File: src/rtl/ai_core_pkg.sv
// ai_core_pkg
//   Shared definitions for the MAC-array result path.
//   - state_e      : resolve/accumulate FSM states (ACC, DONE)
//   - IN_SIZE_DEF  : width of one redundant (sum or carry) word leaving the MAC array
//   - ACC_SIZE_DEF : default frame accumulator width
package ai_core_pkg;

  // MAC array geometry: 8x8 signed products summed over 16 taps.
  localparam int MAC_OPERAND_W = 8;
  localparam int MAC_TAPS      = 16;

  // A product is 2*operand bits. Summing 16 taps adds log2(16) = 4 growth bits.
  localparam int IN_SIZE_DEF   = 2 * MAC_OPERAND_W + $clog2(MAC_TAPS);
  localparam int ACC_SIZE_DEF  = 32;

  typedef enum logic {
    ACC  = 1'b0,
    DONE = 1'b1
  } state_e;

endpackage

File: src/rtl/cs_sat_add.sv
// cs_sat_add
//   Three-operand signed add: res = acc + sext(sum) + sext(carry).
//   The two redundant words are resolved into one term before the
//   accumulator add, so overflow is judged only on the final add.
//   Optional feature macro: SATURATE_EN
//     defined   : clamp to the signed extremes on overflow, ovf_o flags it
//     undefined : wrap modulo 2^ACC_SIZE, ovf_o tied 0
// Ports
//   acc_i   in  ACC_SIZE  signed running accumulator
//   sum_i   in  IN_SIZE   signed redundant word 0
//   carry_i in  IN_SIZE   signed redundant word 1
//   res_o   out ACC_SIZE  signed result
//   ovf_o   out 1         signed overflow of this add
module cs_sat_add #(
  parameter int IN_SIZE  = 20,
  parameter int ACC_SIZE = 32
) (
  input  logic signed [ACC_SIZE-1:0] acc_i,
  input  logic signed [IN_SIZE-1:0]  sum_i,
  input  logic signed [IN_SIZE-1:0]  carry_i,
  output logic signed [ACC_SIZE-1:0] res_o,
  output logic                       ovf_o
);

  function automatic logic signed [ACC_SIZE-1:0] sext(input logic signed [IN_SIZE-1:0] v);
    return {{(ACC_SIZE-IN_SIZE){v[IN_SIZE-1]}}, v};
  endfunction

  // The sum of two IN_SIZE words needs IN_SIZE+1 bits, which fits in ACC_SIZE.
  logic signed [ACC_SIZE-1:0] term;
  assign term = sext(sum_i) + sext(carry_i);

`ifdef SATURATE_EN
  // Largest positive value for neg=0, most negative value for neg=1.
  function automatic logic signed [ACC_SIZE-1:0] sat_limit(input logic neg);
    return {neg, {(ACC_SIZE-1){~neg}}};
  endfunction

  // One guard bit: overflow when the guard and the result sign disagree;
  // the guard holds the true sign of the result.
  logic signed [ACC_SIZE:0] wide;
  assign wide  = {acc_i[ACC_SIZE-1], acc_i} + {term[ACC_SIZE-1], term};
  assign ovf_o = wide[ACC_SIZE] ^ wide[ACC_SIZE-1];
  assign res_o = ovf_o ? sat_limit(wide[ACC_SIZE]) : wide[ACC_SIZE-1:0];
`else
  assign res_o = acc_i + term;
  assign ovf_o = 1'b0;
`endif

endmodule

File: src/rtl/cs_resolve_acc.sv
// cs_resolve_acc
//   Accumulates a frame of carry-save beats from the MAC array into one
//   signed result. It presents the result with a valid/ready handshake.
//   The FSM has two states. ACC accepts beats. DONE holds the result until
//   the consumer takes it.
//   Optional feature macro: SATURATE_EN (clamp plus sticky overflow flag).
// Ports
//   clk_i        in   1         clock, rising edge
//   rst_ni       in   1         asynchronous active-low reset
//   clear_i      in   1         synchronous frame abort (beats over handshakes)
//   in_valid_i   in   1         beat valid
//   in_ready_o   out  1         beat accepted (state ACC)
//   in_sum_i     in   IN_SIZE   signed redundant word 0
//   in_carry_i   in   IN_SIZE   signed redundant word 1
//   in_last_i    in   1         beat closes the frame
//   out_valid_o  out  1         result valid (state DONE)
//   out_ready_i  in   1         consumer takes the result
//   out_data_o   out  ACC_SIZE  signed accumulator (partial while in ACC)
//   out_beats_o  out  BEAT_SIZE beat count, saturating at all-ones
//   out_ovf_o    out  1         frame saturated (0 without SATURATE_EN)
module cs_resolve_acc
  import ai_core_pkg::*;
#(
  parameter int IN_SIZE   = IN_SIZE_DEF,
  parameter int ACC_SIZE  = ACC_SIZE_DEF,
  parameter int BEAT_SIZE = 16
) (
  input  logic                 clk_i,
  input  logic                 rst_ni,
  input  logic                 clear_i,
  input  logic                 in_valid_i,
  output logic                 in_ready_o,
  input  logic [IN_SIZE-1:0]   in_sum_i,
  input  logic [IN_SIZE-1:0]   in_carry_i,
  input  logic                 in_last_i,
  output logic                 out_valid_o,
  input  logic                 out_ready_i,
  output logic [ACC_SIZE-1:0]  out_data_o,
  output logic [BEAT_SIZE-1:0] out_beats_o,
  output logic                 out_ovf_o
);

  state_e                     state_q;
  logic signed [ACC_SIZE-1:0] acc_q, acc_d;
  logic [BEAT_SIZE-1:0]       beats_q, beats_d;
  logic                       add_ovf;

  cs_sat_add #(
    .IN_SIZE  (IN_SIZE),
    .ACC_SIZE (ACC_SIZE)
  ) u_add (
    .acc_i   (acc_q),
    .sum_i   (in_sum_i),
    .carry_i (in_carry_i),
    .res_o   (acc_d),
    .ovf_o   (add_ovf)
  );

  // The counter sticks at all-ones so a long frame never reads as a short one.
  assign beats_d = (&beats_q) ? beats_q : beats_q + 1'b1;

`ifdef SATURATE_EN
  logic ovf_q;
`endif

  always_ff @(posedge clk_i or negedge rst_ni) begin
    if (!rst_ni) begin
      state_q <= ACC;
      acc_q   <= '0;
      beats_q <= '0;
`ifdef SATURATE_EN
      ovf_q   <= 1'b0;
`endif
    end else if (clear_i) begin
      // The abort wins over any handshake in the same cycle.
      state_q <= ACC;
      acc_q   <= '0;
      beats_q <= '0;
`ifdef SATURATE_EN
      ovf_q   <= 1'b0;
`endif
    end else begin
      unique case (state_q)
        ACC: begin
          if (in_valid_i) begin
            acc_q   <= acc_d;
            beats_q <= beats_d;
`ifdef SATURATE_EN
            ovf_q   <= ovf_q | add_ovf;
`endif
            if (in_last_i) state_q <= DONE;
          end
        end
        DONE: begin
          // Start the next frame from zero on the same edge as the result handshake.
          if (out_ready_i) begin
            state_q <= ACC;
            acc_q   <= '0;
            beats_q <= '0;
`ifdef SATURATE_EN
            ovf_q   <= 1'b0;
`endif
          end
        end
        default: state_q <= ACC;
      endcase
    end
  end

  // The handshake outputs decode only the state register, so there is no
  // combinational path from any input.
  assign in_ready_o  = (state_q == ACC);
  assign out_valid_o = (state_q == DONE);
  assign out_data_o  = acc_q;
  assign out_beats_o = beats_q;
`ifdef SATURATE_EN
  assign out_ovf_o   = ovf_q;
`else
  assign out_ovf_o   = add_ovf;  // constant 0 from the adder in this build
`endif

endmodule

File: config.mk
export PLATFORM = ihp-sg13g2
export DESIGN_NAME = cs_resolve_acc
export DESIGN_NICKNAME = d
export VERILOG_FILES = /design/src/rtl/ai_core_pkg.sv /design/src/rtl/cs_sat_add.sv /design/src/rtl/cs_resolve_acc.sv
export SDC_FILE = /design/constraint.sdc
export NUM_CORES = 1
export LEC_CHECK = 0
export BUFFER_PORTS_ARGS = -buffer_cell sg13g2_buf_2
export CAP_MARGIN = 10
export CORE_MARGIN = 20
export CORE_UTILIZATION = 59
export CTS_BUF_LIST = sg13g2_buf_4
export DETAILED_ROUTE_END_ITERATION = 6
export GPL_TIMING_DRIVEN = 0
export PLACE_DENSITY = 0.84
export SETUP_SLACK_MARGIN = 0.5
export SLEW_MARGIN = 20
export SYNTH_ARGS = -nofsm -noshare
export SYNTH_HDL_FRONTEND = slang
export SYNTH_SLANG_ARGS = --single-unit
File: constraint.sdc
create_clock -name clk_i -period 4.71 [get_ports clk_i]
set_clock_uncertainty 0.15 [all_clocks]
set_input_delay 0.7065 -clock clk_i [delete_from_list [all_inputs] [get_ports clk_i]]
set_output_delay 0.7065 -clock clk_i [all_outputs]
set_load 0.01 [all_outputs]
==> results of run 1 <==
[power by group]
| part | internal (mW) | switching [mW] |
|---|---|---|
| registers | 0.670 | 0.0533 |
| logic | 0.286 | 0.377 |
| clock network | 0.0750 | 0.0956 |
[worst max-delay path, delay by kind of cell]
family	cells	cell delay, ps
xor+xnor	1	100
compound gates	8	1060
buf+inv	10	1120
simple gates	6	990
[final timing paths]
check                          startpoint        endpoint  cells past startpoint
max in group asynchronous          rst_ni  out_beats_o[6]                      4
min in group asynchronous          rst_ni  out_data_o[23]                      2
min                        out_beats_o[3]  out_beats_o[3]                      1
min reg2reg                out_beats_o[3]  out_beats_o[3]                      1
max                           in_sum_i[1]  out_data_o[26]                     25
max reg2reg                 out_data_o[0]  out_data_o[26]                     22
[cell usage in the layout (no fill, tap or decap), types with 21 or more instances in the layout]
cell,netlist,final
sg13g2_xnor2_1,37,37
sg13g2_buf_1,31,62
sg13g2_a21oi_1,45,45
sg13g2_nor2_1,53,53
sg13g2_a21o_1,26,26
sg13g2_dfrbpq_1,49,49
sg13g2_nand2_1,84,84
sg13g2_and2_1,23,23
sg13g2_buf_2,3,91
sg13g2_inv_1,35,42
sg13g2_nand3_1,30,30
sg13g2_nor3_1,23,22
sg13g2_a22oi_1,21,21
sg13g2_o21ai_1,90,90
[per-layer routing]
metal	share of wire [%]	routed length, um
Metal2	56	10400
Metal3	39	7370
Metal4	5.1	953
Metal5	0	0
[cell families (layout without fill, tap and decap cells)]
group                     count (synthesis)  in the layout
and+or+nand+nor                         296            296
AOI/OAI and AO/OA                       200            200
xor gates and xnor gates                 54             54
other                                     1              1
buffers and inverters                    79            214
DFF                                      49             49
muxes                                     3              3
[flip-flops by register name (all words and copies together), names as in the netlist]
signal       flops
out_beats_o     16
out_valid_o      1
out_data_o      32
[layout make-up]
class                      count  area [um2]
multi-input combinational    553        5540
fill                         747        4330
timing repair buffer         119        1020
sequential                    49        2400
buffer                        44         461
tie                            1        7.26
inverter                      35         191
clock inverter                 7        38.1
clock buffer                   9         131
[metrics by stage]
stage | util (%) | setup WS (ps)
after floorplan | - | 1140
after global placement | 66.4 | 792
after detailed placement | 67.8 | 285
after CTS | 69.0 | 508
after global routing | 69.3 | 488
final | 69.3 | 690
[timing repair]
item,4_1_cts,5_1_grt
hold endpoints to repair,0,0
setup buffers,0,6
setup endpoints to repair,0,8
hold buffers,0,0
gates resized for setup,0,2
==> metrics.log, run 1 <==
INFO  metric setup_violations = 0
INFO  metric io_buffer_count = 86
INFO  metric hold_path_class = register to register
INFO  metric floorplan_core_area = 14100 um2
INFO  metric timing.final.max_slew_violations = 0
INFO  metric synth_seq_cells = 49
INFO  metric io-pin-count = 97
INFO  metric drt.antenna.violating_nets = 0
INFO  metric total_leakage_power = approximately 320 nW
INFO  metric firstDrtPassIters = 5
INFO  metric grt_antenna_before_repair = 0
INFO  metric timing.critical_path.to_type = register
INFO  metric cpPeakStageDelay = 190 ps
INFO  metric num_tap_cells = 0
INFO  metric place.detailed.instances = 795
INFO  metric netlist_top_cells_area = sg13g2_dfrbpq_1, sg13g2_o21ai_1, sg13g2_nand2_1
INFO  metric most_used_flip_flop_cell_after_synthesis = sg13g2_dfrbpq_1
INFO  metric synth.net_count = 728
INFO  metric detail_route.wirelength = 18700 um
INFO  metric tritoncts = done
INFO  metric detailed_place.area = 9570 um2
INFO  metric post_route_cells_drive_above_1_share = 15.1%
INFO  metric yosysWarnings = 1
INFO  metric place.detailed.hpwl = around 15000 um
INFO  metric yosysUniqueCellTypes = 33
INFO  metric routed_via_density = 6.33
INFO  metric grt-ovfl-total = 0
INFO  metric cts.path.max_buffers = 2
INFO  metric clk_root_buffer_cell = sg13g2_buf_4
INFO  metric grt_start_max_net_pins = 9
INFO  metric globalRoute.busiestLayer = Metal2
INFO  metric run_status = completed
INFO  metric worst-slew-pin-transition = 303 ps
INFO  metric postLayoutCellArea = 9790 um2
INFO  metric synth_top_cell_by_area = sg13g2_dfrbpq_1
INFO  metric fanout_violations = 0
INFO  metric grt_setup_unrepaired = no
INFO  metric path_clk_slew = 50 ps
INFO  metric synth_most_common_cell = sg13g2_o21ai_1
INFO  metric use_metal2 = 27.2%
INFO  metric numClockSinks = 49
INFO  metric irDropWorstVdd = 4.21 mV
INFO  metric netlist_instances = just under 700
INFO  metric sequential_to_total_area_share_from_yosys_stat = between 20% and 30%
INFO  metric final.period_utilization = 85.4%
INFO  metric synth_simple_gate_area_share = 30.8%
INFO  metric chipWidth = 161 um
INFO  metric drcViolationCount = 0
INFO  metric main_combinational_cell_family_by_area_after_synthesis = simple AND/OR/NAND/NOR gates
INFO  metric netlist_area = roughly 8600 um2
INFO  metric metal4_usage = 0%
INFO  metric grt_pass1_vias = 4798
INFO  metric p_per_area = 159 nW/um2
INFO  metric num_vias = 5171
INFO  metric post_synth_xor_area_fraction = 9.12%
INFO  metric synthesized_area_fraction_occupied_by_ao_oa_aoi_and_oai_cells = around a quarter
INFO  metric max_slew_margin = ~88%
INFO  metric synth_top_cell_area_share = roughly 28%
INFO  metric cap_violations = 0
INFO  metric place.gp.congestion = approximately 0.52
INFO  metric globalRouteTotalUtil = 9.60%
INFO  metric finalNetCount = 858
INFO  metric h_tree_levels = 3
INFO  metric fmax = 249 MHz
INFO  metric insertedDiodeCount = 0
INFO  metric die_height = about 160 um
INFO  metric synth.area.mux_share = less than 1%
INFO  metric worstSkewPairLatency = 230 ps
INFO  metric totalPowerFinal = 1.56 mW
INFO  metric route.detailed.wl_per_inst = 22.9 um
INFO  metric fp.dieArea = 25800 um2
INFO  metric floorplan.initialDensity = 60.9%
INFO  metric timing.final.crit_period = 4020 ps
INFO  metric number_of_hold_violations_in_the_final_report = 0
INFO  metric rows = 31
INFO  metric cp_data_required_time = 4660 ps
INFO  metric num_cts_buffers = 9
INFO  metric critical_path.max_fanout = 8
INFO  metric crit_path_start_kind = input pin
INFO  metric fin_worst_hold_slack = ~160 ps
INFO  metric syn2layout_area_growth = 14.0%
INFO  metric setup.worst_path.class = input pin to register
INFO  metric most_frequent_cells_after_synthesis = sg13g2_o21ai_1, sg13g2_nand2_1, sg13g2_nor2_1
INFO  metric dr.first_iter.drc_count = ~350
INFO  metric cpMaxStageDelayCell = sg13g2_nor4_2
INFO  metric syn_area_per_cell = 12.6 um2
INFO  metric reg2reg_setup_slack = between 1000 and 1500 ps
INFO  metric grt_pass1_wl = 30000 um
INFO  metric finalSetupTns = 0 ps
INFO  metric worstPathArrival = 3970 ps
INFO  metric grt_util_metal3 = roughly an eighth
INFO  metric stdcell_count = about 800
(Power assumes the default switching activity.)
==> inputs of run 2 (changes only) <==
ABC_AREA = 0   (was default)
CORE_ASPECT_RATIO = 1.25   (was default)
clock period = 4.4 ns   (was 4.71 ns; I/O delays follow)
==> metrics.log, run 2 (same netlist as run 1, synthesis figures left out) <==
INFO  metric postLayoutCellArea = slightly below 10000 um2
INFO  metric place.gp.congestion = around 0.52
INFO  metric chipWidth = 148 um
INFO  metric grt_start_max_net_pins = 9
INFO  metric grt_pass1_wl = 30800 um
INFO  metric tritoncts = done
INFO  metric num_cts_buffers = 9
INFO  metric run_status = completed
INFO  metric drt.antenna.violating_nets = 0
INFO  metric detailed_place.area = 9570 um2
INFO  metric worst-slew-pin-transition = 331 ps
INFO  metric hold_path_class = register to register
INFO  metric cp_data_required_time = 4350 ps
INFO  metric worstSkewPairLatency = 240 ps
INFO  metric crit-reg2reg-launch = out_data_o[0]
INFO  metric syn2layout_area_growth = 15.2%
INFO  metric top_delay_family_on_crit_path = simple AND/OR/NAND/NOR gates
INFO  metric setup.worst_path.class = input pin to register
INFO  metric fp.dieArea = approximately 26000 um2
INFO  metric critical_path.most_common_cell = sg13g2_buf_2
INFO  metric source_of_the_worst_hold_timing_path = out_data_o[31]
INFO  metric crit_path_start_kind = input pin
INFO  metric fmax = 262 MHz
INFO  metric cts.path.max_buffers = 2
INFO  metric total_leakage_power = 294 nW
INFO  metric floorplan.initialDensity = slightly above 60%
INFO  metric finalNetCount = 868
INFO  metric path_clk_slew = roughly 50 ps
INFO  metric cpPeakStageDelay = ~200 ps
INFO  metric final.period_utilization = 86.6%
INFO  metric flip_flop_count_of_the_largest_register_after_layout = 32
INFO  metric num_tap_cells = 0
INFO  metric layout.cells.most_common_list = sg13g2_buf_2, sg13g2_o21ai_1, sg13g2_nand2_1
INFO  metric timing.final.max_slew_violations = 0
INFO  metric numClockSinks = 49
INFO  metric cpMaxStageDelayCell = sg13g2_a22oi_1
INFO  metric post_route_cells_drive_above_1_share = 16.0%
INFO  metric grt-ovfl-total = 0
INFO  metric io_buffer_count = 86
INFO  metric floorplan_core_area = 13800 um2
INFO  metric fin_worst_hold_slack = 165 ps
INFO  metric num_vias = ~5400
INFO  metric fill_cells = 715
INFO  metric critical_path.max_fanout = 8
INFO  metric dr.first_iter.drc_count = about 380
INFO  metric insertedDiodeCount = 0
INFO  metric max_slew_margin = 86.8%
INFO  metric timing.critical_path.to_type = register
INFO  metric die_height = 175 um
INFO  metric timing.final.crit_period = 3810 ps
INFO  metric number_of_hold_violations_in_the_final_report = 0
INFO  metric route.detailed.wl_per_inst = 24.2 um
INFO  metric place.detailed.hpwl = around 16000 um
INFO  metric leading_cell_type_in_the_layout_fill_and_taps_excluded = sg13g2_buf_2
INFO  metric worstPathArrival = 3760 ps
INFO  metric h_tree_levels = 3
INFO  metric p_per_area = 172 nW/um2
INFO  metric setup_violations = 0
INFO  metric drcViolationCount = 0
INFO  metric grt_pass1_vias = about 4800
INFO  metric firstDrtPassIters = 4
INFO  metric globalRouteTotalUtil = 10.2%
INFO  metric fanout_violations = 0
INFO  metric cap_violations = 0
INFO  metric rows = 34
INFO  metric crit_buf_inv = 8
INFO  metric cts_hold_repair.buffers = 0
INFO  metric source_of_the_critical_timing_path = in_carry_i[7]
INFO  metric grt_antenna_before_repair = 0
INFO  metric detail_route.wirelength = 20000 um
INFO  metric irDropWorstVdd = about 2.7 mV
INFO  metric grt_setup_unrepaired = no
INFO  metric timing.critical_path.cells = buf_1, a22oi_1, and2_2, nand4_1, buf_2, a21o_1, a221oi_1, buf_2, a21o_1, xnor2_1, nand3_1, and2_1, and4_1, nor4_2, or3_1, buf_8, a21o_2, buf_8, buf_2, buf_8, buf_2, a21oi_2, o21ai_1, nand3b_1
INFO  metric io-pin-count = 97
INFO  metric clk_root_buffer_cell = sg13g2_buf_4
INFO  metric routed_via_density = 6.51
## run 2: changes by cell type in the layout (fill, tap and decap cells not counted), moves of 2 or more
cell            previous run  this run
sg13g2_buf_1              62        68
sg13g2_buf_2              91        95
sg13g2_a21oi_1            45        43
sg13g2_a21oi_2             6         8
## run 2: metrics by stage
step,utilization (%),setup WS (ps),TNS (ps),total power [mW],std cells
3_5_place_dp,69.2,-24.1,-25.8,1.49,795
3_3_place_gp,67.8,501,0,1.44,768
2_1_floorplan,-,876,0,1.27,682
5_1_grt,71.6,398,0,1.80,827
6_report,71.6,589,0,1.70,827
4_1_cts,70.7,522,0,1.68,813
## run 2: cell type report
class	instances	area, um2	share of cell area [%]
clock inverters	7	38.1	0.385
flip-flops and latches	49	2400	24.3
clock buffers	9	131	1.32
tie cells	1	7.26	0.0733
plain buffers	44	461	4.66
repair buffers	129	1100	11.1
multi-input cells	553	5570	56.2
inverters	35	191	1.92
## run 2: tightest hold or removal path, stage by stage, from the launching register on
cell and delay [ps]:
sg13g2_dfrbpq_1 180, sg13g2_inv_1 40, sg13g2_a22oi_1 60
## run 2: per-layer routing
layer | part of all wire, % | up-vias | GRT usage [%] | wire [um]
Metal5 | 0.090 | - | 0 | 18
Metal4 | 8.4 | 4 | 0.0710 | 1690
Metal3 | 35 | 270 | 12.6 | 7100
Metal2 | 56 | 2419 | 30.2 | 11200
Metal1 | - | 2693 | - | -
## run 2: worst paths after layout
kind	to	slack, ps	depth (start not counted)
max reg2reg	out_data_o[29]	950	22
max	out_data_o[29]	590	24
max in group asynchronous	out_beats_o[2]	2880	4
min in group asynchronous	out_data_o[31]	620	2
min	out_data_o[31]	160	2
min reg2reg	out_data_o[31]	160	2
## run 2: report_power, final
part | switching [mW] | internal (mW) | total, mW
clock network | 0.107 | 0.0803 | 0.187
registers | 0.0583 | 0.717 | 0.775
logic | 0.424 | 0.315 | 0.738
total | 0.589 | 1.11 | 1.70
## run 2: repair_timing
action,CTS,global route
endpoints found under the setup margin,10,10
hold endpoints to repair,0,0
resized for setup,3,6
pin swaps,2,12
setup buffers,2,14
==> inputs of run 3 (changes only) <==
CORE_MARGIN = default   (was 20)
CTS_BUF_LIST = default   (was sg13g2_buf_4)
PLACE_DENSITY = 0.83   (was 0.84)
==> metrics.log, run 3 (same netlist as run 1, synthesis figures left out) <==
INFO  metric firstDrtPassIters = 5
INFO  metric setup_violations = 0
INFO  metric place.detailed.instances = 795
INFO  metric totalPowerFinal = about 1.7 mW
INFO  metric final_critical_path_setup_slack = 707 ps
INFO  metric power.share.clock = a little over a tenth
INFO  metric timing.final.crit_period = 3690 ps
INFO  metric grt-ovfl-total = 0
INFO  metric grt_setup_unrepaired = no
INFO  metric die_height = 170 um
INFO  metric dr.first_iter.drc_count = 431
INFO  metric num_tap_cells = 0
INFO  metric pwr-share-seq = 46.2%
INFO  metric cts.path.max_buffers = 2
INFO  metric sw_frac_of_total = about a third
INFO  metric tritoncts = done
INFO  metric worst-slew-pin-transition = ~310 ps
INFO  metric layout.cells.most_common_list = sg13g2_buf_2, sg13g2_o21ai_1, sg13g2_nand2_1
INFO  metric grt_pass1_wl = 30300 um
INFO  metric irDropWorstVdd = 1.99 mV
INFO  metric source_of_the_worst_hold_timing_path = out_beats_o[8]
INFO  metric grt_antenna_before_repair = 0
INFO  metric drcViolationCount = 0
INFO  metric run_status = completed
INFO  metric numClockSinks = 49
INFO  metric grt_start_max_net_pins = 9
INFO  metric place.detailed.hpwl = around 15000 um
INFO  metric hold_path_class = register to register
INFO  metric max_slew_margin = 87.5%
INFO  metric hold_path_end = out_beats_o[8]
INFO  metric worstPathArrival = 3640 ps
INFO  metric timing.critical_path.to_type = register
INFO  metric finalSetupTns = 0 ps
INFO  metric syn2layout_area_growth = 14.5%
INFO  metric total_leakage_power = 327 nW
INFO  metric cp_data_required_time = roughly 4400 ps
INFO  metric routed_via_density = 6.40
INFO  metric critical_path.max_fanout = 8
INFO  metric finalNetCount = 861
INFO  metric p_per_area = approximately 170 nW/um2
INFO  metric crit-reg2reg-launch = out_data_o[0]
INFO  metric comb_power_share = between 40% and 50%
INFO  metric cts_hold_repair.buffers = 0
INFO  metric flip_flop_count_of_the_largest_register_after_layout = 32
INFO  metric timing.final.max_slew_violations = 0
INFO  metric stdcell_count = 820
INFO  metric fin_util = between 60% and 70%
INFO  metric drt.antenna.violating_nets = 0
INFO  metric number_of_hold_violations_in_the_final_report = 0
INFO  metric final.period_utilization = 83.9%
INFO  metric num_cts_buffers = 9
INFO  metric route.detailed.wl_per_inst = approximately 23 um
INFO  metric rows = 35
INFO  metric detail_route.wirelength = 18700 um
INFO  metric fmax = 271 MHz
INFO  metric post_route_cells_drive_above_1_share = between 15 and 20%
INFO  metric postLayoutCellArea = just under 10000 um2
INFO  metric floorplan_core_area = 14200 um2
INFO  metric fin_worst_hold_slack = 167 ps
INFO  metric place.gp.congestion = 0.524
INFO  metric leading_cell_type_in_the_layout_fill_and_taps_excluded = sg13g2_buf_2
INFO  metric worstSkewPairLatency = between 200 and 250 ps
INFO  metric h_tree_levels = 3
INFO  metric globalRouteTotalUtil = 10.4%
INFO  metric p_sw = 572 uW
INFO  metric io-pin-count = 97
INFO  metric io_buffer_count = 86
INFO  metric floorplan.initialDensity = 60.4%
INFO  metric cap_violations = 0
INFO  metric fanout_violations = 0
INFO  metric num_vias = roughly 5200
INFO  metric reg2regPathDepth = 22
INFO  metric insertedDiodeCount = 0
INFO  metric preCtsSetupSlack = approximately 2.6 ps
INFO  metric power.internal = 1.11 mW
INFO  metric reg2reg_setup_slack = 1040 ps
INFO  metric path_clk_slew = around 50 ps
INFO  metric clk_root_buffer_cell = sg13g2_buf_4
INFO  metric chipWidth = 143 um
INFO  metric timing.hold.worst_path_depth = 1
INFO  metric reg_to_reg_endpoint = out_data_o[26]
INFO  metric detailed_place.area = around 9600 um2
INFO  metric fp.dieArea = 24300 um2
INFO  metric crit_path_start_kind = input pin
INFO  metric setup.worst_path.class = input pin to register
INFO  metric grt_pass1_vias = about 4800
==> run 3: cell count changes in the layout (fill, tap and decap cells not counted), sizes merged <==
cell and delta:
buf -7
==> run 3: how the worst max path moves through the flow <==
stage                              from        endpoint  slack [ps]  depth (start not counted)
after global placement    in_carry_i[1]  out_data_o[27]         490                         20
after floorplan             in_sum_i[0]  out_data_o[27]         880                         21
after detailed placement  in_carry_i[1]  out_data_o[26]           3                         23
after global routing        in_sum_i[1]  out_data_o[26]         510                         26
final                       in_sum_i[1]  out_data_o[25]         710                         23
after CTS                 in_carry_i[1]  out_data_o[26]         570                         26
==> run 3: power by group through the flow <==
stage	clock network (mW)	logic (mW)	registers, mW
after global routing	0.200	0.795	0.787
final	0.183	0.721	0.777
after CTS	0.187	0.711	0.776
after detailed placement	0	0.705	0.784
after global placement	0	0.658	0.780
after floorplan	0	0.482	0.786
==> run 3: cell type report <==
| cell class | count | area, um2 |
|---|---|---|
| Clock buffer | 9 | 131 |
| Buffer | 44 | 461 |
| Multi-Input combinational cell | 553 | 5550 |
| Timing Repair Buffer | 122 | 1050 |
| Tie cell | 1 | 7.26 |
| Clock inverter | 7 | 38.1 |
| Fill cell | 733 | 4390 |
| Inverter | 35 | 191 |
| Sequential cell | 49 | 2400 |
==> run 3: per-layer routing <==
| layer | GRT usage [%] | part of all wire [%] | routed length, um |
|---|---|---|---|
| Metal5 | 0 | 0 | 0 |
| Metal4 | 0.784 | 7.6 | 1430 |
| Metal3 | 13.3 | 37 | 6850 |
| Metal2 | 29.3 | 56 | 10400 |
==> run 3: timing repair <==
item / CTS / global route
setup buffers: 2 / 7
endpoints found under the setup margin: 10 / 10
pin swaps: 2 / 8
resized for setup: 3 / 5
gates cloned: 0 / 0
==> run 3: worst max-delay path: stages <==
cell	delay, ps
sg13g2_buf_2	80
sg13g2_a22oi_1	110
sg13g2_buf_1	100
sg13g2_or3_1	160
sg13g2_a22oi_1	110
sg13g2_o21ai_1	110
sg13g2_a21oi_1	120
sg13g2_a21o_1	150
sg13g2_a21oi_1	150
sg13g2_a221oi_1	280
sg13g2_or3_1	200
sg13g2_and4_1	210
sg13g2_nor4_2	70
sg13g2_or3_1	170
sg13g2_buf_8	90
sg13g2_a21o_2	130
sg13g2_buf_8	80
sg13g2_buf_2	120
sg13g2_buf_8	100
sg13g2_buf_2	120
sg13g2_a21oi_1	120
sg13g2_o21ai_1	80
sg13g2_a22oi_1	110
